**src/rtl/mem_arbiter.sv**
```systemverilog
// Two-requester memory arbiter: fetch and data ports share one memory port.
// Data normally wins; fetch is forced through after STARVE_MAX consecutive data grants.
module mem_arbiter #(
    parameter int ADDR_W     = 32,
    parameter int DATA_W     = 32,
    parameter int STARVE_MAX = 4
) (
    input  logic                  i_clk,
    input  logic                  i_rst,
    input  logic                  i_if_req,
    input  logic [ADDR_W-1:0]     i_if_addr,
    output logic                  o_if_gnt,
    output logic                  o_if_rvalid,
    output logic [DATA_W-1:0]     o_if_rdata,
    input  logic                  i_d_req,
    input  logic                  i_d_we,
    input  logic [ADDR_W-1:0]     i_d_addr,
    input  logic [DATA_W-1:0]     i_d_wdata,
    input  logic [DATA_W/8-1:0]   i_d_be,
    output logic                  o_d_gnt,
    output logic                  o_d_rvalid,
    output logic [DATA_W-1:0]     o_d_rdata,
    output logic                  o_mem_req,
    output logic                  o_mem_we,
    output logic [ADDR_W-1:0]     o_mem_addr,
    output logic [DATA_W-1:0]     o_mem_wdata,
    output logic [DATA_W/8-1:0]   o_mem_be,
    input  logic                  i_mem_ready,
    input  logic                  i_mem_rvalid,
    input  logic [DATA_W-1:0]     i_mem_rdata,
    output logic                  o_busy
);

    localparam int BE_W = DATA_W / 8;
    localparam int SC_W = $clog2(STARVE_MAX + 1);
    localparam logic [SC_W-1:0] STARVE_LIM = SC_W'(STARVE_MAX);

    // state     | meaning
    // IDLE      | no transaction, arbitrate and grant
    // ISSUE     | command on the memory port until accepted
    // WAIT_RESP | command accepted, waiting for the response
    localparam logic [1:0] IDLE      = 2'd0;
    localparam logic [1:0] ISSUE     = 2'd1;
    localparam logic [1:0] WAIT_RESP = 2'd2;

    logic [1:0]        state_q, state_d;
    logic              owner_q, owner_d;   // 1 = data port, 0 = fetch port
    logic [SC_W-1:0]   starve_q, starve_d;
    logic [ADDR_W-1:0] addr_q, addr_d;
    logic              we_q, we_d;
    logic [DATA_W-1:0] wdata_q, wdata_d;
    logic [BE_W-1:0]   be_q, be_d;
    logic              fetch_win, data_win, resp, idle;

    assign idle      = (state_q == IDLE);
    assign fetch_win = i_if_req && (!i_d_req || (starve_q == STARVE_LIM));
    assign data_win  = i_d_req && !fetch_win;

    always_comb begin
        state_d  = state_q;
        owner_d  = owner_q;
        starve_d = starve_q;
        addr_d   = addr_q;
        we_d     = we_q;
        wdata_d  = wdata_q;
        be_d     = be_q;
        resp     = 1'b0;
        case (state_q)
            IDLE: begin
                if (fetch_win) begin
                    state_d  = ISSUE;
                    owner_d  = 1'b0;
                    addr_d   = i_if_addr;
                    we_d     = 1'b0;
                    wdata_d  = '0;
                    be_d     = '1;
                    starve_d = '0;
                end else if (data_win) begin
                    state_d = ISSUE;
                    owner_d = 1'b1;
                    addr_d  = i_d_addr;
                    we_d    = i_d_we;
                    wdata_d = i_d_wdata;
                    be_d    = i_d_be;
                    if (i_if_req && (starve_q != STARVE_LIM))
                        starve_d = starve_q + 1'b1;
                end
            end
            ISSUE: begin
                if (i_mem_ready)
                    state_d = WAIT_RESP;
            end
            WAIT_RESP: begin
                if (i_mem_rvalid) begin
                    resp    = 1'b1;
                    state_d = IDLE;
                end
            end
            default: state_d = IDLE;
        endcase
    end

    always_ff @(posedge i_clk or negedge i_rst) begin
        if (!i_rst) begin
            state_q  <= IDLE;
            owner_q  <= 1'b0;
            starve_q <= '0;
            addr_q   <= '0;
            we_q     <= 1'b0;
            wdata_q  <= '0;
            be_q     <= '0;
        end else begin
            state_q  <= state_d;
            owner_q  <= owner_d;
            starve_q <= starve_d;
            addr_q   <= addr_d;
            we_q     <= we_d;
            wdata_q  <= wdata_d;
            be_q     <= be_d;
        end
    end

    // Grants are combinational from the requests, so reset must mask them too.
    assign o_if_gnt    = i_rst && idle && fetch_win;
    assign o_d_gnt     = i_rst && idle && data_win;
    assign o_if_rvalid = resp && !owner_q;
    assign o_d_rvalid  = resp && owner_q;
    assign o_if_rdata  = o_if_rvalid ? i_mem_rdata : '0;
    assign o_d_rdata   = o_d_rvalid ? i_mem_rdata : '0;
    assign o_mem_req   = (state_q == ISSUE);
    assign o_mem_we    = we_q;
    assign o_mem_addr  = addr_q;
    assign o_mem_wdata = wdata_q;
    assign o_mem_be    = be_q;
    assign o_busy      = !idle;

endmodule

```
**config.mk**
```make
export PLATFORM = asap7
export DESIGN_NAME = mem_arbiter
export DESIGN_NICKNAME = d
export VERILOG_FILES = /design/src/rtl/mem_arbiter.sv
export SDC_FILE = /design/constraint.sdc
export NUM_CORES = 1
export LEC_CHECK = 0
export ABC_AREA = 0
export BUFFER_PORTS_ARGS = -buffer_cell BUFx4_ASAP7_75t_R
export CAP_MARGIN = 0
export CORE_MARGIN = 0.5
export CORE_UTILIZATION = 47
export CORNER = TC
export CTS_BUF_LIST = BUFx16f_ASAP7_75t_R
export DETAILED_ROUTE_END_ITERATION = 7
export GPL_TIMING_DRIVEN = 0
export HOLD_SLACK_MARGIN = 6.0
export PLACE_DENSITY = 0.95
export SKIP_CTS_REPAIR_TIMING = 1
export SYNTH_ARGS = -nofsm -noshare
export SYNTH_HDL_FRONTEND = slang
export SYNTH_SLANG_ARGS = --single-unit
```
**constraint.sdc**
```tcl
# times in ps, capacitances in fF
create_clock -name i_clk -period 290 [get_ports i_clk]
set_input_delay 87 -clock i_clk [delete_from_list [all_inputs] [get_ports i_clk]]
set_output_delay 87 -clock i_clk [all_outputs]
set_load 5 [all_outputs]
```
### Word level (Yosys, flattened, before mapping)

Index checks and enable logic that the tools add are counted.

| word-level totals | value |
|---|---|
| flip-flop bits (word level) | 75 |
| input port bits | 139 |
| output and inout port bits | 139 |
| logic and storage cells | 56 |

| cells by class | value |
|---|---|
| $add $sub $neg | 1 |
| equal/unequal tests | 7 |
| mux-type cells | 22 |
| reduce and logical (&&, ||, !) cells | 19 |

Operator list:

| cell | count |
|---|---|
| 32-bit 2-to-1 mux | 6 |
| 3-bit 2-to-1 mux | 3 |
| 1-bit logical AND | 8 |
| 2-bit 2-to-1 mux | 4 |
| 4-bit 2-to-1 mux | 2 |
| 1-bit 2-to-1 mux | 6 |
| 3-bit inequality test (second input constant) | 2 |
| 2-bit one-hot mux with 3 select lines | 1 |
| 3-bit AND reduction | 2 |
| 1-bit zero test | 4 |
| 2-bit nonzero test | 2 |
| 3-bit by 1-bit adder with 3-bit output (second input constant) | 1 |
| 3-bit == test (second input constant) | 1 |
| 2-bit by 1-bit == test with 1-bit output (second input constant) | 1 |
| 2-bit == test (second input constant) | 1 |
| 2-bit zero test | 1 |
| 2-bit by 1-bit inequality test with 1-bit output (second input constant) | 1 |
| 2-bit inequality test (second input constant) | 1 |
| 2-bit AND reduction | 1 |
| 1-bit logical OR | 1 |

### Longest topological paths before layout

Gate-level depths: netlist of run 1.

| depth | value |
|---|---|
| depth after elaboration | 8 |
| mapped depth | 8 |
| depth with buffers taken out | 4 |

### Worst setup path before layout of run 1

Ideal clock, no wire load.

| timing | value |
|---|---|
| path kind | input-to-output |
| from | input i_d_req |
| to | output o_d_gnt |
| arrival time | 216.9 ps |
| data required time | 203.0 ps |
| slack | -13.9 ps |
| stages | 5 |
| path buffers | 1 |
| path through | BUFx3 INVx1 AO31x2 NAND2x1 AND4x1 |

| between the ends | value |
|---|---|
| cells in the longest elaborated chain, start to end | 6 |

RTL lines:

| what | line | RTL |
|---|---|---|
| start, declared | 15 | `input logic i_d_req,` |
| 1-bit zero test | 56 | `assign fetch_win = i_if_req && (!i_d_req \|\| (starve_q == STARVE_LIM));` |
| 1-bit logical OR | 56 |  |
| 1-bit logical AND | 56 |  |
| 1-bit zero test | 57 | `assign data_win = i_d_req && !fetch_win;` |
| 1-bit logical AND * | 57 |  |
| 1-bit logical AND * | 125 | `assign o_d_gnt = i_rst && idle && data_win;` |
| end, declared | 20 | `output logic o_d_gnt,` |

Every way passes the cells marked *; elsewhere a longest branch is shown, timed or not.

### Worst setup path in the final report of run 1

| timing | value |
|---|---|
| from | register state_q[1] |
| to | output o_if_rdata[30] |

| between the ends | value |
|---|---|
| cells in the longest elaborated chain, start to end | 4 |

RTL lines:

| what | line | RTL |
|---|---|---|
| start, declared | 46 | `logic [1:0] state_q, state_d;` |
| start signal, assigned | 113 | `state_q <= state_d;` |
| 2-bit == test | 68 | `case (state_q)` |
| 1-bit 2-to-1 mux | 68 |  |
| 1-bit logical AND | 126 | `assign o_if_rvalid = resp && !owner_q;` |
| 32-bit 2-to-1 mux | 128 | `assign o_if_rdata = o_if_rvalid ? i_mem_rdata : '0;` |
| end, declared | 14 | `output logic [DATA_W-1:0] o_if_rdata,` |

No other way between the ends.

==> summary.md, run 1 <==
| Metric | Value |
|---|---|
| Outcome | `complete, but fails checks` |
| Failing checks | `negative setup slack` |
| Root cell of the clock tree | `BUFx16f` |
| Post-synth top flop | `DFFASRHQNx1` |
| Port bufs | `between 200 and 300` |
| Final setup violation count | `about 70` |
| CTS tree | `done` |
| P per Cell Area | `21,100 nW/um^2` |
| Slew Limit Fails | `0` |
| Hold slack | `between 40 and 50 ps` |
| Synth top area cells | `DFFASRHQNx1 (45%), AND2x2 (14%), INVx1 (7.6%)` |
| Mapped Area | `63.5 sq um` |
| IO Pins | `278` |
| Worst r2r path cells | `7` |
| Clock Skew | `3.66 ps` |
| Worst EP arrival | `260 ps` |
| Netlist cell types | `24` |
| Largest net degree at the start of global routing | `78` |
| Vias per inst | `6.15` |
| Share of cells above drive strength 1 | `56.6%` |
| Slew Limit Headroom | `60.4%` |
| CTS sink cnt | `75` |
| Crit start category | `flop` |
| NetSw | `0.857 mW` |
| Synthesized flop and latch total | `75` |
| Internal power | `1.36 mW` |
| Sequential area share after synthesis | `between 40% and 50%` |
| Sw Share | `38.6%` |
| Inserted Diodes | `0` |
| DR WL/cell | `around 1.9 um` |
| Final ANT Viol Nets | `0` |
| Crit Path Category | `flop to output port` |
| Mapped Cells | `approximately 480` |
| DRC viols | `0` |
| Max VDD drop | `7900 uV` |
| M2 wire length | `539 um` |
| R2R setup slack | `6 ps` |
| Top cell type's share of synthesized area | `44.8%` |
| RSZ-0062 raised after global routing | `true` |
| GPL Wtd Cong | `0.571` |
| Clock power share | `16.3%` |
| Ys async rst share | `between 90% and 100%` |
| Critical R2R Launch | `state_q[0]` |
| Htree depth | `3` |
| Crit-path max FO | `10` |
| Worst-path clk slew | `12 ps` |
| HPWL after detailed placement | `1.39 mm` |
| Worst EP required | `about 200 ps` |
| Tcrit/Tclk final | `120%` |
| Tightest Pin Transition | `127 ps` |
| Min cycle time layout | `347 ps` |
| Die H | `between 10 and 15 um` |
| Worst min path class | `primary input to asynchronous set/reset pin` |
| Fin. Hold Viols | `0` |
| Area growth syn-to-layout | `65.9%` |
| First-pass GRT wire length | `roughly 2.7 mm` |
| WL final | `1.76 mm` |
| Util after Layout | `about four fifths` |
| Yosys warns | `1` |
| Tot GR Track Use | `between 10% and 20%` |
| Final worst-path setup slack | `-57.1 ps` |
| Row cnt | `42` |
| Commonest cells post-synth | `INVx1 (110), AND2x2 (99), DFFASRHQNx1 (75)` |
| Grt total ovfl | `0` |
| Die ar. | `approximately 160 sq um` |
| Via count | `5,815` |
| Clk buf depth | `2` |
| TritonCTS Buffers | `9` |
| Core area | `around 130 sq um` |
| Most frequent cell after synthesis | `INVx1` |
| Reg2reg end | `o_mem_wdata[18]` |
| Vias in the first global route | `about 5,800` |
| Max_cap viols | `0` |
| DR iter-0 viols | `64` |
| Starting density of the core | `48.5%` |
| Worst-Skew Late Latency | `roughly 47 ps` |
| Leakage power | `103 nW` |
| Die X | `about 13 um` |
| M3 routed WL | `883 um` |
| Comb power frac | `around 58%` |
| Fmax | `2.88 GHz` |
| Worst setup EP type | `output port` |
| Filler instances | `around 570` |
| Average size of a mapped cell | `0.131 sq um` |
| Post-synth top area cell | `DFFASRHQNx1` |
| Reg power frac | `25.4%` |
| DR pass1 iterations | `2` |
| M4 wire length | `200 um` |
| Nets | `997` |
-- power groups by stage --
stage / Sequential (mW) / Combinational (mW) / Clock [mW]
5_1_grt: 0.569 / 1.33 / 0.374
3_3_place_gp: 0.568 / 1.20 / 0
2_1_floorplan: 0.563 / 0.818 / 0
4_1_cts: 0.566 / 1.23 / 0.364
3_5_place_dp: 0.571 / 1.22 / 0
6_report: 0.563 / 1.30 / 0.361
-- placed cells by master, fill, tap and decap left out, types with 22 or more instances in the layout --
cell type and instances:
AND2x2 94, AO21x1 37, AO22x1 34, BUFx3 22, BUFx4 225, BUFx6f 55, DFFASRHQNx1 75, INVx1 108
NOR2x1 33, OA22x2 32, TIEHIx1 75
-- layer usage --
metal | vias to the layer above | global-route usage [%] | share of wire, %
M5 | 4 | 6.32 | 8.0
M3 | 530 | 27.6 | 50
M6 | 0 | 0 | 0
M4 | 202 | 5.89 | 11
M1 | 2182 | - | -
M7 | - | 0 | 0
M2 | 2897 | 24.4 | 31
-- worst max-delay path by stage --
stage                                 to        from  depth (start not counted)
after floorplan                  o_d_gnt     i_d_req                          5
after global placement           o_d_gnt       i_rst                          3
after detailed placement         o_d_gnt       i_rst                          3
after CTS                   o_d_rdata[3]  state_q[1]                          5
after global routing      o_if_rdata[30]  state_q[1]                          5
final                     o_if_rdata[30]  state_q[1]                          5
-- state kept, by name, summed over array words and instances, names as in the netlist --
signal and flops:
state_q 2, o_mem_addr 32, o_mem_we 1, owner_q 1
o_mem_wdata 32, starve_q 3, o_mem_be 4
-- cell type report --
type / count / area (sq um) / area share, %
tie cells: 75 / 3.28 / 3.11
plain buffers: 34 / 3.72 / 3.53
flip-flops and latches: 75 / 28.4 / 27.0
clock inverters: 6 / 0.714 / 0.678
inverters: 110 / 4.86 / 4.61
repair buffers: 290 / 31.5 / 29.9
multi-input cells: 263 / 27.5 / 26.1
well taps: 84 / 2.45 / 2.33
clock buffers: 9 / 2.89 / 2.74
-- worst max-delay path, cell delays in order, from the launching register on --
cell and delay [ps]:
DFFASRHQNx1 65, INVx2 19, AND4x2 49, BUFx4f 29
AND2x2 22, BUFx4 28
-- through the flow --
step | setup slack, ps | power [mW] | area [sq um] | TNS (ps) | std cells
3_5_place_dp | -60.4 | 1.79 | 97.4 | -2795 | 916
6_report | -57.1 | 2.22 | 105 | -3292 | 946
5_1_grt | -63.9 | 2.28 | 105 | -3727 | 946
2_1_floorplan | -4.50 | 1.38 | 66.8 | -4.50 | 557
4_1_cts | -81.9 | 2.16 | 101 | -5026 | 931
3_3_place_gp | -61.2 | 1.77 | 97.4 | -2644 | 916
-- cell families (layout without fill, tap and decap cells) --
logic type	after synthesis	in the layout	share of synthesized area (%)
AOI/OAI and AO/OA	114	114	21.5
xor gates and xnor gates	1	1	0.253
buffers and inverters	144	449	12.7
DFF	75	75	44.8
other	1	75	0.0689
and+or+nand+nor	148	148	20.7
Note: power is estimated with default switching activity, not from simulation.
==> run 2, diff against run 1 <==
Settings changed: PLACE_DENSITY 0.95 to 0.87.
==> run 2 against run 1 <==
  * The run still ends with negative setup slack unresolved
  * Critical endpoint is now o_if_rdata[26]
  * Largest cell class unchanged
  * Register-to-register slack better by 10 ps
  * Critical path depth unchanged
  * Largest power group unchanged
  * Sequential power about the same
  * Clock power rose by 3%
  * Critical path type unchanged
  * Sequential share of layout area rose by 0.064 points
==> summary.md, run 2 (synthesis results as in run 1) <==
| Metric | Value |
|---|---|
| Outcome | `complete, but fails checks (unchanged)` |
| Failing checks | `negative setup slack (unchanged)` |
| Stages on the worst setup path | `5 (unchanged)` |
| Fmax | `2.91 GHz (was 2.88 GHz)` |
| Crit-path max FO | `10 (unchanged)` |
| CP max-delay cell | `DFFASRHQNx1 (unchanged)` |
| Core area | `131 sq um (unchanged)` |
| DR iter-0 viols | `137 (was 64)` |
| Final setup violation count | `68 (was 69)` |
| DRC viols | `0 (unchanged)` |
| Vias in the first global route | `5,748 (was 5,808)` |
| Most frequent cells in the layout | `BUFx4 (206), INVx1 (108), AND2x2 (99), DFFASRHQNx1 (75), TIEHIx1 (75) (was BUFx4 (225), INVx1 (108), AND2x2 (94), DFFASRHQNx1 (75), TIEHIx1 (75))` |
| Die X | `12.6 um (unchanged)` |
| Grt total ovfl | `0 (unchanged)` |
| P per Cell Area | `20,900 nW/um^2 (was 21,100 nW/um^2)` |
| Slew Limit Fails | `0 (unchanged)` |
| Row cnt | `42 (unchanged)` |
| Worst min path class | `primary input to asynchronous set/reset pin (unchanged)` |
| Worst r2r path cells | `8 (was 7)` |
| Die ar. | `159 sq um (unchanged)` |
| HPWL after detailed placement | `1.34 mm (was 1.39 mm)` |
| Post-DP Area | `97.4 sq um (unchanged)` |
| Clk buf depth | `2 (unchanged)` |
| Largest net degree at the start of global routing | `78 (unchanged)` |
| Htree depth | `3 (unchanged)` |
| Via count | `5,730 (was 5,815)` |
| Leakage power | `105 nW (was 103 nW)` |
| DR WL/cell | `1.85 um (was 1.86 um)` |
| Post-route cell area | `105 sq um (about the same)` |
| CP bufs+invs | `3 (unchanged)` |
| Worst setup EP type | `output port (unchanged)` |
| Worst EP arrival | `256 ps (was 260 ps)` |
| Final ANT Viol Nets | `0 (unchanged)` |
| Tot GR Track Use | `13.1% (about the same)` |
| Hold slack | `33.6 ps (was 45.9 ps)` |
| Min cycle time layout | `343 ps (was 347 ps)` |
| Max_cap viols | `0 (unchanged)` |
| Port bufs | `275 (unchanged)` |
| RSZ-0062 raised after global routing | `true (unchanged)` |
| Area growth syn-to-layout | `65.5% (was 65.9%)` |
| Total power | `2.20 mW (was 2.22 mW)` |
| Crit path cell chain | `INVx2, AND4x2, BUFx6f, AND2x2, BUFx4f (was INVx2, AND4x2, BUFx4f, AND2x2, BUFx4)` |
| Crit Path Category | `flop to output port (unchanged)` |
| Die H | `12.6 um (unchanged)` |
| GPL Wtd Cong | `0.571 (about the same)` |
| Final worst-path setup slack | `-53.4 ps (was -57.1 ps)` |
| Worst EP required | `203 ps (about the same)` |
| Tcrit/Tclk final | `118% (was 120%)` |
| Max stage delay on crit path | `67 ps (was 65 ps)` |
| First-pass GRT wire length | `2.71 mm (was 2.69 mm)` |
| Max VDD drop | `7990 uV (was 7900 uV)` |
| CTS sink cnt | `75 (unchanged)` |
| Vias per inst | `6.11 (was 6.15)` |
| TritonCTS Buffers | `9 (unchanged)` |
| IO Pins | `278 (unchanged)` |
| Crit path max-delay family | `simple AND/OR/NAND/NOR gates (was buffers and inverters)` |
| Slew Limit Headroom | `52.7% (was 60.4%)` |
| Inserted Diodes | `0 (unchanged)` |
| Root cell of the clock tree | `BUFx16f (unchanged)` |
| WL final | `1.73 mm (was 1.76 mm)` |
| Dpl ws | `-60.9 ps (was -60.4 ps)` |
| Starting density of the core | `48.5% (unchanged)` |
| Worst-path clk slew | `12 ps (about the same)` |
| Share of cells above drive strength 1 | `56.1% (was 56.6%)` |
| Tightest Pin Transition | `151 ps (was 127 ps)` |
| Clock Skew | `2.92 ps (was 3.66 ps)` |
| Worst-Skew Late Latency | `47 ps (about the same)` |
| Nets | `988 (was 997)` |
| Fin. Hold Viols | `0 (unchanged)` |
| DR pass1 iterations | `2 (unchanged)` |
| Most common cell after layout, fill and taps aside | `BUFx4 (unchanged)` |
| CTS tree | `done (unchanged)` |
| Crit start category | `flop (unchanged)` |
| Setup TNS | `-3100 ps (was -3292 ps)` |
==> run 2: cell types whose count changed in the layout (fill, tap and decap cells not counted), moves of 2 or more <==
cell    delta
BUFx6f    +19
AND2x2     +5
INVx4      -2
BUFx3      -9
BUFx4     -19
AND2x4     -5
INVx5      +2
==> run 2: worst register-to-register path: cells and delay by family (launching register included) <==
family                 cells  stage delay (ps)
AND/OR/NAND/NOR            2               35
buffers and inverters      4               98
flip-flops                 1               65
AO/OA/AOI/OAI              2               57
==> run 2: worst paths after layout <==
| kind | to | from | slack (ps) |
|---|---|---|---|
| min reg2reg | o_mem_wdata[27] | o_mem_wdata[27] | 71 |
| max in group asynchronous | o_mem_addr[26] | i_rst | 199 |
| max | o_if_rdata[26] | state_q[1] | -53 |
| max reg2reg | o_mem_addr[26] | starve_q[0] | 16 |
| min in group i_clk | starve_q[2] | i_d_req | 69 |
| min | o_mem_addr[10] | i_rst | 34 |
==> run 2: area by class of cell <==
| cell class | count | area, sq um |
|---|---|---|
| Multi-Input combinational cell | 263 | 27.0 |
| Clock buffer | 9 | 2.89 |
| Sequential cell | 75 | 28.4 |
| Buffer | 34 | 3.70 |
| Tie cell | 75 | 3.28 |
| Clock inverter | 7 | 0.860 |
| Inverter | 110 | 4.84 |
| Tap cell | 84 | 2.45 |
| Fill cell | 626 | 26.0 |
| Timing Repair Buffer | 281 | 31.6 |
==> run 2: power breakdown <==
part	switching [mW]	internal, mW	total, mW
combinational	0.657	0.604	1.26
clock	0.147	0.226	0.373
sequential	0.0476	0.514	0.562
total	0.852	1.34	2.20
==> run 2: layer usage <==
layer / track usage [%] / vias up / wire (um)
M6: 0 / 0 / 0
M4: 5.74 / 183 / 201
M5: 6.65 / 0 / 141
M3: 26.1 / 503 / 830
M7: 0 / - / 0
M1: - / 2165 / -
M2: 26.1 / 2879 / 559
==> run 2: metrics by stage <==
step                util [%]  cells
finish                  80.2    938
global route            80.2    938
CTS                     77.1    932
detailed placement      74.3    916
global placement        74.3    916
floorplan                  -    557
==> run 3, diff against run 2 <==
Settings changed: CORE_ASPECT_RATIO set to 0.9.
==> run 3 against run 2 <==
  * The flow still finishes with violations (negative setup slack)
  * Utilization down 0.47 points
  * Non-clock buffer count rose by 5
  * First-iteration DRC count is 32% lower
  * Sequential share of layout area barely moved
  * Maximum frequency is 2.4% lower
  * Critical path type unchanged
==> summary.md, run 3 (synthesis results as in run 1) <==
| Metric | Value |
|---|---|
| Nets | `993 (was 988)` |
| Total power | `2.20 mW (about the same)` |
| RSZ-0062 raised after global routing | `true (unchanged)` |
| Failing checks | `negative setup slack (unchanged)` |
| Area growth syn-to-layout | `65.5% (about the same)` |
| Worst min path class | `primary input to asynchronous set/reset pin (unchanged)` |
| Inserted Diodes | `0 (unchanged)` |
| Min cycle time layout | `352 ps (was 343 ps)` |
| Tcrit/Tclk final | `121% (was 118%)` |
| Util after Layout | `79.7% (was 80.2%)` |
| Gr busiest metal | `M2 (was M3)` |
| Vias per inst | `6.21 (was 6.11)` |
| Worst-path clk slew | `12 ps (about the same)` |
| M4 Use GR | `7.13% (was 5.74%)` |
| Row cnt | `40 (was 42)` |
| Final worst-path setup slack | `-61.8 ps (was -53.4 ps)` |
| Final ANT Viol Nets | `0 (unchanged)` |
| First-pass GRT wire length | `2.76 mm (was 2.71 mm)` |
| Largest net degree at the start of global routing | `78 (unchanged)` |
| Via count | `5,823 (was 5,730)` |
| IO Pins | `278 (unchanged)` |
| Share of cells above drive strength 1 | `56.3% (was 56.1%)` |
| Worst EP required | `203 ps (about the same)` |
| CTS sink cnt | `75 (unchanged)` |
| Root cell of the clock tree | `BUFx16f (unchanged)` |
| Leakage power | `105 nW (about the same)` |
| DR iter-0 viols | `93 (was 137)` |
| DRC viols | `0 (unchanged)` |
| Crit-path max FO | `10 (unchanged)` |
| Dpl ws | `-61.3 ps (was -60.9 ps)` |
| WL final | `1.81 mm (was 1.73 mm)` |
| Most frequent cells in the layout | `BUFx4 (211), INVx1 (108), AND2x2 (96), DFFASRHQNx1 (75), TIEHIx1 (75) (was BUFx4 (206), INVx1 (108), AND2x2 (99), DFFASRHQNx1 (75), TIEHIx1 (75))` |
| Max_cap viols | `0 (unchanged)` |
| Most common cell after layout, fill and taps aside | `BUFx4 (unchanged)` |
| Worst EP arrival | `265 ps (was 256 ps)` |
| Tightest Pin Transition | `114 ps (was 151 ps)` |
| M2 Use GR | `28.3% (was 26.1%)` |
| Fmax | `2.84 GHz (was 2.91 GHz)` |
| HPWL after detailed placement | `1.42 mm (was 1.34 mm)` |
| M3 usage | `26.2% (was 26.1%)` |
| Starting density of the core | `48.2% (was 48.5%)` |
| Placed Cells | `912 (was 916)` |
| TritonCTS Buffers | `9 (unchanged)` |
| Worst-Skew Late Latency | `47 ps (about the same)` |
| Crit start category | `flop (unchanged)` |
| Die X | `13.3 um (was 12.6 um)` |
| Max VDD drop | `7370 uV (was 7990 uV)` |
| Port bufs | `275 (unchanged)` |
| GPL Wtd Cong | `0.670 (was 0.571)` |
| Slew Limit Headroom | `64.3% (was 52.7%)` |
| Final setup violation count | `68 (unchanged)` |
| Worst setup EP type | `output port (unchanged)` |
| Vias in the first global route | `5,675 (was 5,748)` |
| Clock Skew | `2.65 ps (was 2.92 ps)` |
| Htree depth | `3 (unchanged)` |
| Crit Path Category | `flop to output port (unchanged)` |
| Fin. Hold Viols | `0 (unchanged)` |
| Non-Filler Instances | `938 (unchanged)` |
| Outcome | `complete, but fails checks (unchanged)` |
| Core area | `132 sq um (was 131 sq um)` |
| CTS tree | `done (unchanged)` |
| Setup TNS | `-3491 ps (was -3100 ps)` |
| P per Cell Area | `20,900 nW/um^2 (about the same)` |
| Die ar. | `159 sq um (about the same)` |
| Clk buf depth | `2 (unchanged)` |
| Tot GR Track Use | `13.5% (was 13.1%)` |
| Grt total ovfl | `0 (unchanged)` |
| DR pass1 iterations | `3 (was 2)` |
| DR WL/cell | `1.93 um (was 1.85 um)` |
| Die H | `12.0 um (was 12.6 um)` |
| Slew Limit Fails | `0 (unchanged)` |
[run 3: changes by cell type in the layout (fill, tap and decap cells not counted)]
| cell | delta |
|---|---|
| BUFx3 | +5 |
| BUFx4f | -2 |
| INVx3 | +2 |
| INVx4 | +1 |
| BUFx6f | -3 |
| AND2x4 | +3 |
| INVx6 | -1 |
| BUFx4 | +5 |
| AND2x2 | -3 |
| CKINVDCx6p67 | -1 |
| INVx2 | -2 |
[run 3: per-layer routing]
layer	wire length, um	up-vias
M7	0	-
M6	0	0
M5	102	0
M4	244	141
M3	867	531
M2	598	2977
M1	-	2174
[run 3: final timing paths]
kind | start | endpoint | slack, ps | cells past startpoint
max reg2reg | starve_q[0] | o_mem_addr[26] | 10 | 8
max in group asynchronous | i_rst | o_mem_wdata[21] | 207 | 1
min in group i_clk | o_mem_wdata[14] | o_mem_wdata[14] | 71 | 2
max | state_q[1] | o_if_rdata[17] | -62 | 5
min reg2reg | o_mem_wdata[14] | o_mem_wdata[14] | 71 | 2
min | i_rst | o_mem_wdata[5] | 38 | 1
[run 3: per-stage QoR]
step / hold WS (ps) / area (sq um)
after floorplan: 65.8 / 66.8
after global placement: 70.8 / 97.2
after detailed placement: 70.5 / 97.2
after CTS: 69.7 / 101
after global routing: 40.5 / 105
final: 37.7 / 105
[run 3: cell type report]
cell class                 instances  area, sq um
tap                               80         2.33
inverter                         110         4.84
clock buffer                       9         2.89
clock inverter                     6        0.510
timing repair buffer             286         31.9
multi-input combinational        263         27.2
buffer                            34         3.70
tie                               75         3.28
fill                             667         26.7
sequential                        75         28.4
[run 3: power by group]
group	internal (mW)	switching (mW)	leakage [nW]	total, mW
registers	0.514	0.0493	13.2	0.563
clock network	0.222	0.138	5.19	0.360
logic	0.609	0.663	86.7	1.27
[run 3: critical path, stage by stage, from the launching register on]
cell and delay [ps]:
DFFASRHQNx1 68, INVx2 20, AND4x2 49, BUFx6f 26, AND2x2 23, BUFx4 29
